[config.mk]
export PLATFORM = ihp-sg13g2
export DESIGN_NAME = fetch_ctrl_flat
export DESIGN_NICKNAME = d
export VERILOG_FILES = /design/src/rtl/fetch_pkg.sv /design/src/rtl/fetch_ctrl_if.sv /design/src/rtl/fetch_buf.sv /design/src/rtl/fetch_ctrl.sv /design/src/flat_wrapper.sv
export SDC_FILE = /design/constraint.sdc
export NUM_CORES = 1
export LEC_CHECK = 0
export ABC_AREA = 1
export BUFFER_PORTS_ARGS = -buffer_cell sg13g2_buf_2
export CORE_ASPECT_RATIO = 1.1
export CORE_UTILIZATION = 54
export DETAILED_ROUTE_END_ITERATION = 8
export GPL_TIMING_DRIVEN = 0
export PLACE_DENSITY = 0.87
export SLEW_MARGIN = 10
export SYNTH_ARGS = -nofsm -noshare
export SYNTH_HDL_FRONTEND = slang
export SYNTH_HIERARCHICAL = 1
export SYNTH_SLANG_ARGS = --single-unit
[constraint.sdc]
create_clock -name clk -period 6.5 [get_ports clk]
set_input_delay 0.65 -clock clk [delete_from_list [all_inputs] [get_ports clk]]
set_output_delay 0.65 -clock clk [all_outputs]
set_load 0.01 [all_outputs]
[src/rtl/fetch_pkg.sv]
// Shared types and constants for the fetch stage: FSM states, reset vector,
// NOP encoding and address alignment.
package fetch_pkg;

   localparam int FETCH_XLEN = 32;

   typedef enum logic [1:0] {
      S_REQ  = 2'd0,
      S_WAIT = 2'd1,
      S_KILL = 2'd2
   } fetch_state_t;

   localparam logic [FETCH_XLEN-1:0] FETCH_RESET_ADDR = 32'h0000_0000;
   localparam logic [FETCH_XLEN-1:0] NOP_INSTR        = 32'h0000_0013;

   function automatic logic [FETCH_XLEN-1:0] align4(input logic [FETCH_XLEN-1:0] a);
      return {a[FETCH_XLEN-1:2], 2'b00};
   endfunction

endpackage

[src/rtl/fetch_ctrl_if.sv]
// Instruction-memory request/grant/response bundle between fetch and imem.
interface fetch_ctrl_if #(
   parameter int XLEN = 32
) ();

   logic            req;
   logic [XLEN-1:0] addr;
   logic            gnt;
   logic            rvalid;
   logic [XLEN-1:0] rdata;

   modport master (
      output req,
      output addr,
      input  gnt,
      input  rvalid,
      input  rdata
   );

   modport slave (
      input  req,
      input  addr,
      output gnt,
      output rvalid,
      output rdata
   );

endinterface

[src/rtl/fetch_buf.sv]
// One-entry fetch buffer toward Decode: captures a returned instruction and
// its PC, holds it under stall, and drops it on consume or flush.
module fetch_buf #(
   parameter int XLEN = 32
) (
   input  logic            clk,
   input  logic            reset,
   input  logic            capture,
   input  logic            consume,
   input  logic            flush,
   input  logic [XLEN-1:0] instr_d,
   input  logic [XLEN-1:0] pc_d,
   output logic            valid_q,
   output logic [XLEN-1:0] instr_q,
   output logic [XLEN-1:0] pc_q
);

   // flush wins over a same-cycle capture so a killed fetch never becomes visible
   always_ff @(posedge clk or posedge reset) begin
      if (reset) begin
         valid_q <= 1'b0;
         instr_q <= '0;
         pc_q    <= '0;
      end else begin
         if (flush) begin
            valid_q <= 1'b0;
         end else if (capture) begin
            valid_q <= 1'b1;
         end else if (consume) begin
            valid_q <= 1'b0;
         end
         if (capture && !flush) begin
            instr_q <= instr_d;
            pc_q    <= pc_d;
         end
      end
   end

endmodule

[src/rtl/fetch_ctrl.sv]
// Fetch-stage sequencer: owns the PC, issues one outstanding imem request at a
// time, handles branch/trap redirects and feeds a one-entry buffer to Decode.
module fetch_ctrl
   import fetch_pkg::*;
#(
   parameter int              XLEN       = FETCH_XLEN,
   parameter logic [XLEN-1:0] RESET_ADDR = FETCH_RESET_ADDR
) (
   input  logic              clk,
   input  logic              reset,
   input  logic              redirect_valid_i,
   input  logic [XLEN-1:0]   redirect_addr_i,
   input  logic              trap_valid_i,
   input  logic [XLEN-1:0]   trap_addr_i,
   input  logic              stall_d_i,
   fetch_ctrl_if.master      imem,
   output logic              instr_valid_o,
   output logic [XLEN-1:0]   instr_o,
   output logic [XLEN-1:0]   instr_pc_o,
   output logic [XLEN-1:0]   pc_plus4_o,
   output logic              flush_d_o
);

   fetch_state_t    state_q, state_d;
   logic [XLEN-1:0] pc_q, pc_d;
   logic [XLEN-1:0] target;
   logic            redir;
   logic            fire;
   logic            capture;
   logic            consume;

   assign redir     = trap_valid_i | redirect_valid_i;
   assign target    = align4(trap_valid_i ? trap_addr_i : redirect_addr_i);
   assign flush_d_o = redir;

   // Only request when the buffer is free or draining, so a response always lands in an empty buffer
   assign imem.req  = (state_q == S_REQ) & (!instr_valid_o | !stall_d_i) & !reset;
   assign imem.addr = pc_q;
   assign fire      = imem.req & imem.gnt;
   assign consume   = instr_valid_o & !stall_d_i;

   always_ff @(posedge clk or posedge reset) begin
      if (reset) begin
         state_q <= S_REQ;
         pc_q    <= RESET_ADDR;
      end else begin
         state_q <= state_d;
         pc_q    <= pc_d;
      end
   end

   always_comb begin
      state_d = state_q;
      pc_d    = pc_q;
      capture = 1'b0;
      case (state_q)
         S_REQ: begin
            if (fire) begin
               state_d = redir ? S_KILL : S_WAIT;
            end
            if (redir) begin
               pc_d = target;
            end
         end
         S_WAIT: begin
            if (imem.rvalid) begin
               state_d = S_REQ;
               if (redir) begin
                  pc_d = target;
               end else begin
                  capture = 1'b1;
                  pc_d    = pc_q + XLEN'(4);
               end
            end else if (redir) begin
               pc_d    = target;
               state_d = S_KILL;
            end
         end
         S_KILL: begin
            // the response still owed for the abandoned request is swallowed here
            if (imem.rvalid) begin
               state_d = S_REQ;
            end
            if (redir) begin
               pc_d = target;
            end
         end
         default: begin
            state_d = S_REQ;
         end
      endcase
   end

   fetch_buf #(
      .XLEN (XLEN)
   ) u_buf (
      .clk     (clk),
      .reset   (reset),
      .capture (capture),
      .consume (consume),
      .flush   (redir),
      .instr_d (imem.rdata),
      .pc_d    (pc_q),
      .valid_q (instr_valid_o),
      .instr_q (instr_o),
      .pc_q    (instr_pc_o)
   );

   assign pc_plus4_o = instr_pc_o + XLEN'(4);

   a_no_rvalid_in_req: assert property (
      @(posedge clk) disable iff (reset) !((state_q == S_REQ) && imem.rvalid)
   );

endmodule

[src/flat_wrapper.sv]
// flat-port wrapper written by rule: the top's interface ports become plain ports
module fetch_ctrl_flat import fetch_pkg::*;
#(
   parameter int              XLEN       = FETCH_XLEN,
   parameter logic [XLEN-1:0] RESET_ADDR = FETCH_RESET_ADDR
)
  (clk, reset, redirect_valid_i, redirect_addr_i, trap_valid_i, trap_addr_i, stall_d_i, instr_valid_o, instr_o, instr_pc_o, pc_plus4_o, flush_d_o, imem_req, imem_addr, imem_gnt, imem_rvalid, imem_rdata);
  fetch_ctrl_if #(.XLEN(XLEN)) imem_i ();
  input  logic clk;
  input  logic reset;
  input  logic redirect_valid_i;
  input  logic [XLEN-1:0] redirect_addr_i;
  input  logic trap_valid_i;
  input  logic [XLEN-1:0] trap_addr_i;
  input  logic stall_d_i;
  output logic instr_valid_o;
  output logic [XLEN-1:0] instr_o;
  output logic [XLEN-1:0] instr_pc_o;
  output logic [XLEN-1:0] pc_plus4_o;
  output logic flush_d_o;
  output wire logic [$bits(imem_i.req)-1:0] imem_req;
  output wire logic [$bits(imem_i.addr)-1:0] imem_addr;
  input wire logic [$bits(imem_i.gnt)-1:0] imem_gnt;
  input wire logic [$bits(imem_i.rvalid)-1:0] imem_rvalid;
  input wire logic [$bits(imem_i.rdata)-1:0] imem_rdata;
  assign imem_req = imem_i.req;
  assign imem_addr = imem_i.addr;
  assign imem_i.gnt = imem_gnt;
  assign imem_i.rvalid = imem_rvalid;
  assign imem_i.rdata = imem_rdata;
  fetch_ctrl #(.XLEN(XLEN), .RESET_ADDR(RESET_ADDR)) u_core (.clk(clk), .reset(reset), .redirect_valid_i(redirect_valid_i), .redirect_addr_i(redirect_addr_i), .trap_valid_i(trap_valid_i), .trap_addr_i(trap_addr_i), .stall_d_i(stall_d_i), .imem(imem_i), .instr_valid_o(instr_valid_o), .instr_o(instr_o), .instr_pc_o(instr_pc_o), .pc_plus4_o(pc_plus4_o), .flush_d_o(flush_d_o));
endmodule
==> summary.md, run 1 <==
| Metric | Value |
|---|---|
| Status | finished, violations left |
| Failing checks | max-fanout violations |
| # port buffers | 229 |
| ANT cells | 0 |
| Fin Hold WS | 0.284 ns |
| Final Max Slew Viols | 0 |
| Clk Latency, worst-skew pair | 0.30 ns |
| Hold_buf cts | 0 |
| Vias in the first global route | 5945 |
| First-iteration detailed-routing DRC count | 381 |
| WL Metal3 | 12100 um |
| PD cells | 158 mW/mm^2 |
| CTS Root Cell | buf_8 |
| Setup TNS | 0 ns |
| CTS Buf Count | 17 |
| Crit end category | output port |
| Fin crit period | 3.94 ns |
| Post-cts resize count | 0 |
| Synth warn | 5 |
| DRT Pass-1 Iters | 4 |
| Nets@finish | 1092 |
| Synthesized flop and latch total | 99 |
| Final setup viols | 0 |
| VDD IR max | 2.84 mV |
| Worst path required time | 5.85 ns |
| Max_slew headroom | 84.0% |
| Crit Path Category | flop to output port |
| Post-CTS setup buffers | 0 |
| Metal4 WL | 1110 um |
| Cell Rows | 37 |
| Count of cell types in the netlist | 24 |
| Compound-Gate Fraction of Synth Area | 10.9% |
| Initial Util | 55.5% |
| Largest net degree at the start of global routing | 17 |
| Pleak | 385 nW |
| Sequential area share after synthesis | 48.4% |
| Syn nets | 789 |
| WP data arrival | 3.29 ns |
| Die height | 178 um |
| Initial antenna violation count | 0 |
| Die area | 0.0293 sq mm |
| WL/cell | 27.9 um |
| N_taps | 0 |
| Final WL | 27900 um |
| Via density | 5.98 |
| Worst-path maximum fanout | 6 |
| I/O pin cnt | 234 |
| H-tree depth | 4 |
| Area grow syn2layout | 32.9% |
| Drt drc | 0 |
| Clk_skew | 0.00393 ns |
| RSZ-0062 raised after global routing | no |
| Mux cell area share after synthesis | 0% |
| Final cell count without fillers | 1000 |
| FMAX | 254 MHz |
| Max cap viols | 0 |
| Worst-path clk slew | 0.03 ns |
| Metal2 Wirelength | 14700 um |
| DIE WIDTH | 165 um |
| Routability cong. | 0.556 |
| CP startpoint kind | flop |
| Post-Syn Area | 0.0100 sq mm |
| Placed insts | 970 |
| CTS tree | built |
| Share of post-route cells with drive strength above 1 | 27.4% |
| Final hold violation count | 0 |
| Commonest cells after routing, fill and taps aside | 242 x buf_2, 191 x nand2_1, 99 x dfrbpq_1, 84 x nand3_1, 79 x inv_1 |
| XOR/XNOR share of the synthesized area | 3.48% |
| Hold Crit Class | flop to flop |
| DR vias | 5980 |
| Fill cells | 863 |
| Register area | 0.00485 sq mm |
| Main combinational cell family by area after synthesis | simple AND/OR/NAND/NOR gates |
| Post-route ant nets | 0 |
| Syn_area_per_cell | 14.6 sq um |
| Core Area | 0.0181 sq mm |
| Final Cell Area | 0.0133 sq mm |
| Max-fanout violation count | 1 |
| Dpl cell area | 0.0125 sq mm |
| Sink Count | 99 |
| Hpwl dp | 22500 um |
| Fin crit share | 60.6% |
| Post-Syn Instances | 686 |
| Total GRT Usage | 12.8% |
| Simple-gate portion of the synthesized area | 29.3% |
| Least-Margin Pin Slew | 0.401 ns |
| Multi-input logic area | 0.00438 sq mm |
| Most common cell after layout, fill and taps aside | buf_2 |
| First-pass GRT wire length | 42100 um |
| Clock Path Buffers | 2 |
| GRT Residual Overflow | 0 |
==> metrics by stage <==
stage          util [%]  power (mW)  setup slack, ns
6_report           73.7        2.11             2.56
2_1_floorplan         -        1.30             3.60
3_5_place_dp       69.2        1.55             2.95
5_1_grt            73.7        2.19             2.29
4_1_cts            73.7        2.11             2.61
3_3_place_gp       67.0        1.53             3.08
==> synthesized netlist by cell type (all sizes together) <==
cell type  count  area [sq um]
nand2        192          1400
o21ai         23           209
buf           36           415
nor2b         17           154
nor4           2          21.8
nand3b         4          50.8
inv           67           370
a22oi         32           347
dfrbpq        99          4850
a221oi        15           218
nor2          29           210
nand2b         3          27.2
nand3         84           762
xnor2         14           203
nand4         12           131
a21oi         20           181
xor2          10           145
nor3          16           181
a21o          11           140
==> registers in the layout, indices dropped and copies added, names as in the netlist <==
name	flops
u_core/u_buf/valid_q	1
u_core/u_buf/instr_q	32
u_core/u_buf/pc_q	32
u_core/imem.addr	32
u_core/state_q	2
==> worst max-delay path, cell delays in order, from the launching register on <==
cell	delay, ns
dfrbpq_1	0.25
nand3_1	0.21
nor3_2	0.18
nand4_1	0.25
nor3_2	0.21
nand4_1	0.26
nor3_2	0.19
nand4_1	0.31
nor3_2	0.27
nand4_1	0.29
nor3_2	0.25
nand3_1	0.12
nand2_1	0.06
nand2_1	0.05
buf_2	0.09
==> routing by layer <==
layer	global-route usage [%]	part of all wire (%)	vias up
Metal1	-	-	2994
Metal4	0.555	4.0	6
Metal3	19.5	43	199
Metal2	32.4	53	2781
Metal5	0	0.065	-
==> power by group <==
| group | internal [mW] | switching (mW) |
|---|---|---|
| registers | 1.02 | 0.0933 |
| clock network | 0.374 | 0.187 |
| logic | 0.194 | 0.241 |
| total | 1.59 | 0.522 |
==> cell type report <==
cell class	instances	area share [%]
Sequential cell	99	36.4
Timing Repair Buffer	284	18.6
Clock inverter	13	0.532
Multi-Input combinational cell	484	32.9
Clock buffer	17	5.63
Buffer	36	3.12
Inverter	67	2.78
==> worst paths after layout <==
check / startpoint / to / slack [ns] / cells past startpoint
setup / recovery: u_core/u_buf/pc_q[2] / pc_plus4_o[30] / 2.56 / 14
hold / removal: u_core/u_buf/instr_q[31] / u_core/u_buf/instr_q[31] / 0.28 / 2
setup reg to reg: u_core/imem.addr[8] / u_core/imem.addr[31] / 3.74 / 16
hold reg to reg: u_core/u_buf/instr_q[31] / u_core/u_buf/instr_q[31] / 0.28 / 2
max in group asynchronous: reset / u_core/u_buf/instr_q[31] / 5.01 / 6
min in group asynchronous: reset / u_core/imem.addr[3] / 0.78 / 3
==> cell families after synthesis <==
family | after synthesis
AND/OR/NAND/NOR | 359
buffers and inverters | 103
AO/OA/AOI/OAI | 101
flip-flops | 99
XOR/XNOR | 24
No activity file was read; power rests on OpenSTA's default activity.
==> run 2: changes to the inputs <==
--- a/config.mk
+++ b/config.mk
@@ -5,13 +5,13 @@
 export SDC_FILE = /design/constraint.sdc
 export NUM_CORES = 1
 export LEC_CHECK = 0
-export ABC_AREA = 1
+export ABC_AREA = 0
 export BUFFER_PORTS_ARGS = -buffer_cell sg13g2_buf_2
 export CORE_ASPECT_RATIO = 1.1
-export CORE_UTILIZATION = 54
+export CORE_UTILIZATION = 46
 export DETAILED_ROUTE_END_ITERATION = 8
 export GPL_TIMING_DRIVEN = 0
-export PLACE_DENSITY = 0.87
+export PLACE_DENSITY = 0.79
 export SLEW_MARGIN = 10
 export SYNTH_ARGS = -nofsm -noshare
 export SYNTH_HDL_FRONTEND = slang
==> constraint.sdc (replaced) <==
create_clock -name clk -period 3.4 [get_ports clk]
set_input_delay 0.34 -clock clk [delete_from_list [all_inputs] [get_ports clk]]
set_output_delay 0.34 -clock clk [all_outputs]
set_load 0.01 [all_outputs]
==> summary.md, run 2 <==
| Metric | Value |
|---|---|
| CTS Root Cell | buf_8 |
| VDD IR max | 4.10 mV (+44%) |
| Critical path cell sequence | buf_1, nor2_2, inv_1, buf_1, buf_1, buf_1, nor3_1, nor2b_2, buf_8, buf_1, buf_16, buf_1, mux2_1 |
| Syn nets | 636 (-19%) |
| Share of post-route cells with drive strength above 1 | 31.9% (+4.5 points) |
| Status | finished, violations left |
| Synth top area share | 48.8% (+0.37 points) |
| Area leader, netlist | dfrbpq_1 |
| Crit end category | flop |
| N_taps | 0 (unchanged) |
| Syn_area_per_cell | 18.6 sq um (+28%) |
| Nets@finish | 927 (-15%) |
| CTS Buf Count | 17 (unchanged) |
| Area grow syn2layout | 32.3% |
| WP data arrival | 2.86 ns (-0.43 ns) |
| Most common cell after layout, fill and taps aside | buf_2 |
| Seq pwr share | 55.8% (+3.1 points) |
| Fin Hold WS | 0.234 ns (-0.0500 ns) |
| Initial antenna violation count | 0 (unchanged) |
| Initial Util | 47.1% (-8.4 points) |
| Synth warn | 5 (unchanged) |
| Post-cts resize count | 0 (unchanged) |
| Clk Latency, worst-skew pair | 0.29 ns (about the same) |
| Commonest cells after routing, fill and taps aside | 232 x buf_2, 99 x dfrbpq_1, 69 x buf_1, 65 x mux2_1, 35 x inv_1 |
| DIE WIDTH | 175 um (+6.2%) |
| Die area | 0.0331 sq mm (+13%) |
| Sequential area share after synthesis | 48.8% (+0.37 points) |
| Count of cell types in the netlist | 35 (+46%) |
| Most Crowded Layer GR | Metal2 |
| Delay of the slowest critical-path stage | 0.49 ns (+0.18 ns) |
| Hold_buf cts | 0 (unchanged) |
| Final WL | 29100 um (+4.5%) |
| Metal2 usage | 29.3% (-3.2 points) |
| DRT Pass-1 Iters | 4 (unchanged) |
| RSZ-0062 raised after global routing | no |
| Core Area | 0.0211 sq mm (+17%) |
| Vias in the first global route | 5470 (-8.0%) |
| Sw frac | 18.5% (-6.2 points) |
| Post-Syn Area | 0.00994 sq mm (-0.76%) |
| Routability cong. | 0.579 (+4.2%) |
| Synthesized flop and latch total | 99 (unchanged) |
| Cell Rows | 40 (+8.1%) |
| Clock Path Buffers | 2 (unchanged) |
| Dpl cell area | 0.0123 sq mm (-1.3%) |
| GRT Residual Overflow | 0 (unchanged) |
| Metal4 global-route usage | 0.707% (+0.15 points) |
| Fin crit period | 2.69 ns |
| Worst-path clk slew | 0.03 ns (about the same) |
| NetSw | 0.571 mW (+9.4%) |
| Worst-path maximum fanout | 8 (+2) |
| Final Max Slew Viols | 0 (unchanged) |
| Least-Margin Pin Slew | 0.636 ns (+0.235 ns) |
| Most numerous cell in the Yosys netlist | dfrbpq_1 |
| Post-CTS setup buffers | 0 (unchanged) |
| Ys flop type | dfrbpq_1 |
| Pleak | 594 nW (+54%) |
| Final hold violation count | 0 (unchanged) |
| I/O pin cnt | 234 (unchanged) |
| DR vias | 5497 (-8.1%) |
| Max_slew headroom | 74.6% (-9.4 points) |
| First-iteration detailed-routing DRC count | 499 (+31%) |
| Metal3 Use GR | 17.5% (-2.0 points) |
| ANT cells | 0 (unchanged) |
| Total GRT Usage | 11.6% (-1.2 points) |
| Comb power frac | 9.2% (-11 points) |
| Hpwl dp | 23600 um (+4.7%) |
| Post-Syn Instances | 533 (-22%) |
| H-tree depth | 4 (unchanged) |
| Max-fanout violation count | 1 (unchanged) |
| Drt drc | 0 (unchanged) |
| CTS tree | built |
| Largest net degree at the start of global routing | 17 (unchanged) |
| Via density | 6.58 (+10%) |
| WL/cell | 34.9 um (+25%) |
| Clk_skew | 0.00327 ns (-0.000662 ns) |
| Die height | 189 um (+6.4%) |
| # port buffers | 227 (-0.87%) |
| Final setup viols | 0 (unchanged) |
| Max cap viols | 0 (unchanged) |
| Synth cell count leaders | 99 x dfrbpq_1, 65 x mux2_1, 31 x nand3_1 |
| Clk pwr share | 35.0% (+8.4 points) |
| Setup TNS | 0 ns (unchanged) |
| FMAX | 372 MHz |
| Crit Path Category | primary input to flop |
| PD cells | 234 mW/mm^2 (+48%) |
| Fin crit share | 79.0% |
| Hold Crit Class | primary input to flop |
| Post-route ant nets | 0 (unchanged) |
| Top post-synthesis cells by area | dfrbpq_1 49%, mux2_1 12%, xnor2_1 3.4%, a22oi_1 3.1%, nand3_1 2.8% |
| Final Cell Area | 0.0131 sq mm (-1.3%) |
| P_int | 2.51 mW (+58%) |
| Slowest-stage cell, CP | buf_1 |
| Worst path required time | 3.57 ns (-2.28 ns) |
| Sink Count | 99 (unchanged) |
| CP startpoint kind | primary input |
| First-pass GRT wire length | 42900 um (+1.9%) |
| Failing checks | max-fanout violations |
| Most used cell, CP | buf_1 |
## run 2: per-layer routing
layer	wire [um]	vias up	part of all wire, %
Metal3	12300	326	42
Metal5	327	-	1.1
Metal2	14600	2538	50
Metal4	1940	27	6.7
Metal1	-	2606	-
## run 2: power by group through the flow
stage          clock network, mW  registers, mW  logic, mW
6_report                    1.08           1.72      0.284
4_1_cts                     1.09           1.72      0.284
3_5_place_dp                   0           1.73      0.280
2_1_floorplan                  0           1.73      0.116
5_1_grt                     1.14           1.73      0.306
3_3_place_gp                   0           1.73      0.259
## run 2: critical path: cells and delay by family
kind	cells	cell delay, ns
buffers and inverters	9	1.77
and+or+nand+nor	3	0.52
muxes	1	0.23
## run 2: final timing paths
path / start / endpoint / slack (ns) / cells past startpoint
min in group asynchronous: reset / u_core/u_buf/pc_q[19] / 0.50 / 3
setup / recovery: redirect_valid_i / u_core/u_buf/instr_q[8] / 0.71 / 13
max in group asynchronous: reset / u_core/u_buf/instr_q[13] / 1.98 / 7
setup reg to reg: u_core/state_q[0] / u_core/u_buf/instr_q[8] / 1.31 / 9
hold reg to reg: u_core/imem.addr[1] / u_core/imem.addr[1] / 0.29 / 1
hold / removal: imem_rdata[2] / u_core/u_buf/instr_q[2] / 0.23 / 2
## run 2: cell families after synthesis
| family | count (synthesis) | share of synthesized area (%) |
|---|---|---|
| buffers and inverters | 60 | 6.86 |
| multiplexers | 65 | 11.9 |
| AND/OR/NAND/NOR | 182 | 17.9 |
| AO/OA/AOI/OAI | 97 | 10.2 |
| flip-flops | 99 | 48.8 |
| XOR/XNOR | 30 | 4.38 |
## run 2: area by class of cell
| class | instances | area [sq um] |
|---|---|---|
| buffer | 38 | 562 |
| fill | 1083 | 7970 |
| multi-input combinational | 374 | 4410 |
| inverter | 22 | 120 |
| timing repair buffer | 272 | 2390 |
| sequential | 99 | 4850 |
| clock inverter | 13 | 70.8 |
| clock buffer | 17 | 749 |
## run 2: stage by stage
step	power [mW]	std cells	util (%)	setup WS [ns]
after floorplan	1.84	533	-	1.71
after global placement	1.99	760	56.8	1.24
after detailed placement	2.01	805	58.4	0.401
after CTS	3.09	835	62.2	0.716
after global routing	3.17	835	62.2	0.544
final	3.08	835	62.2	0.712
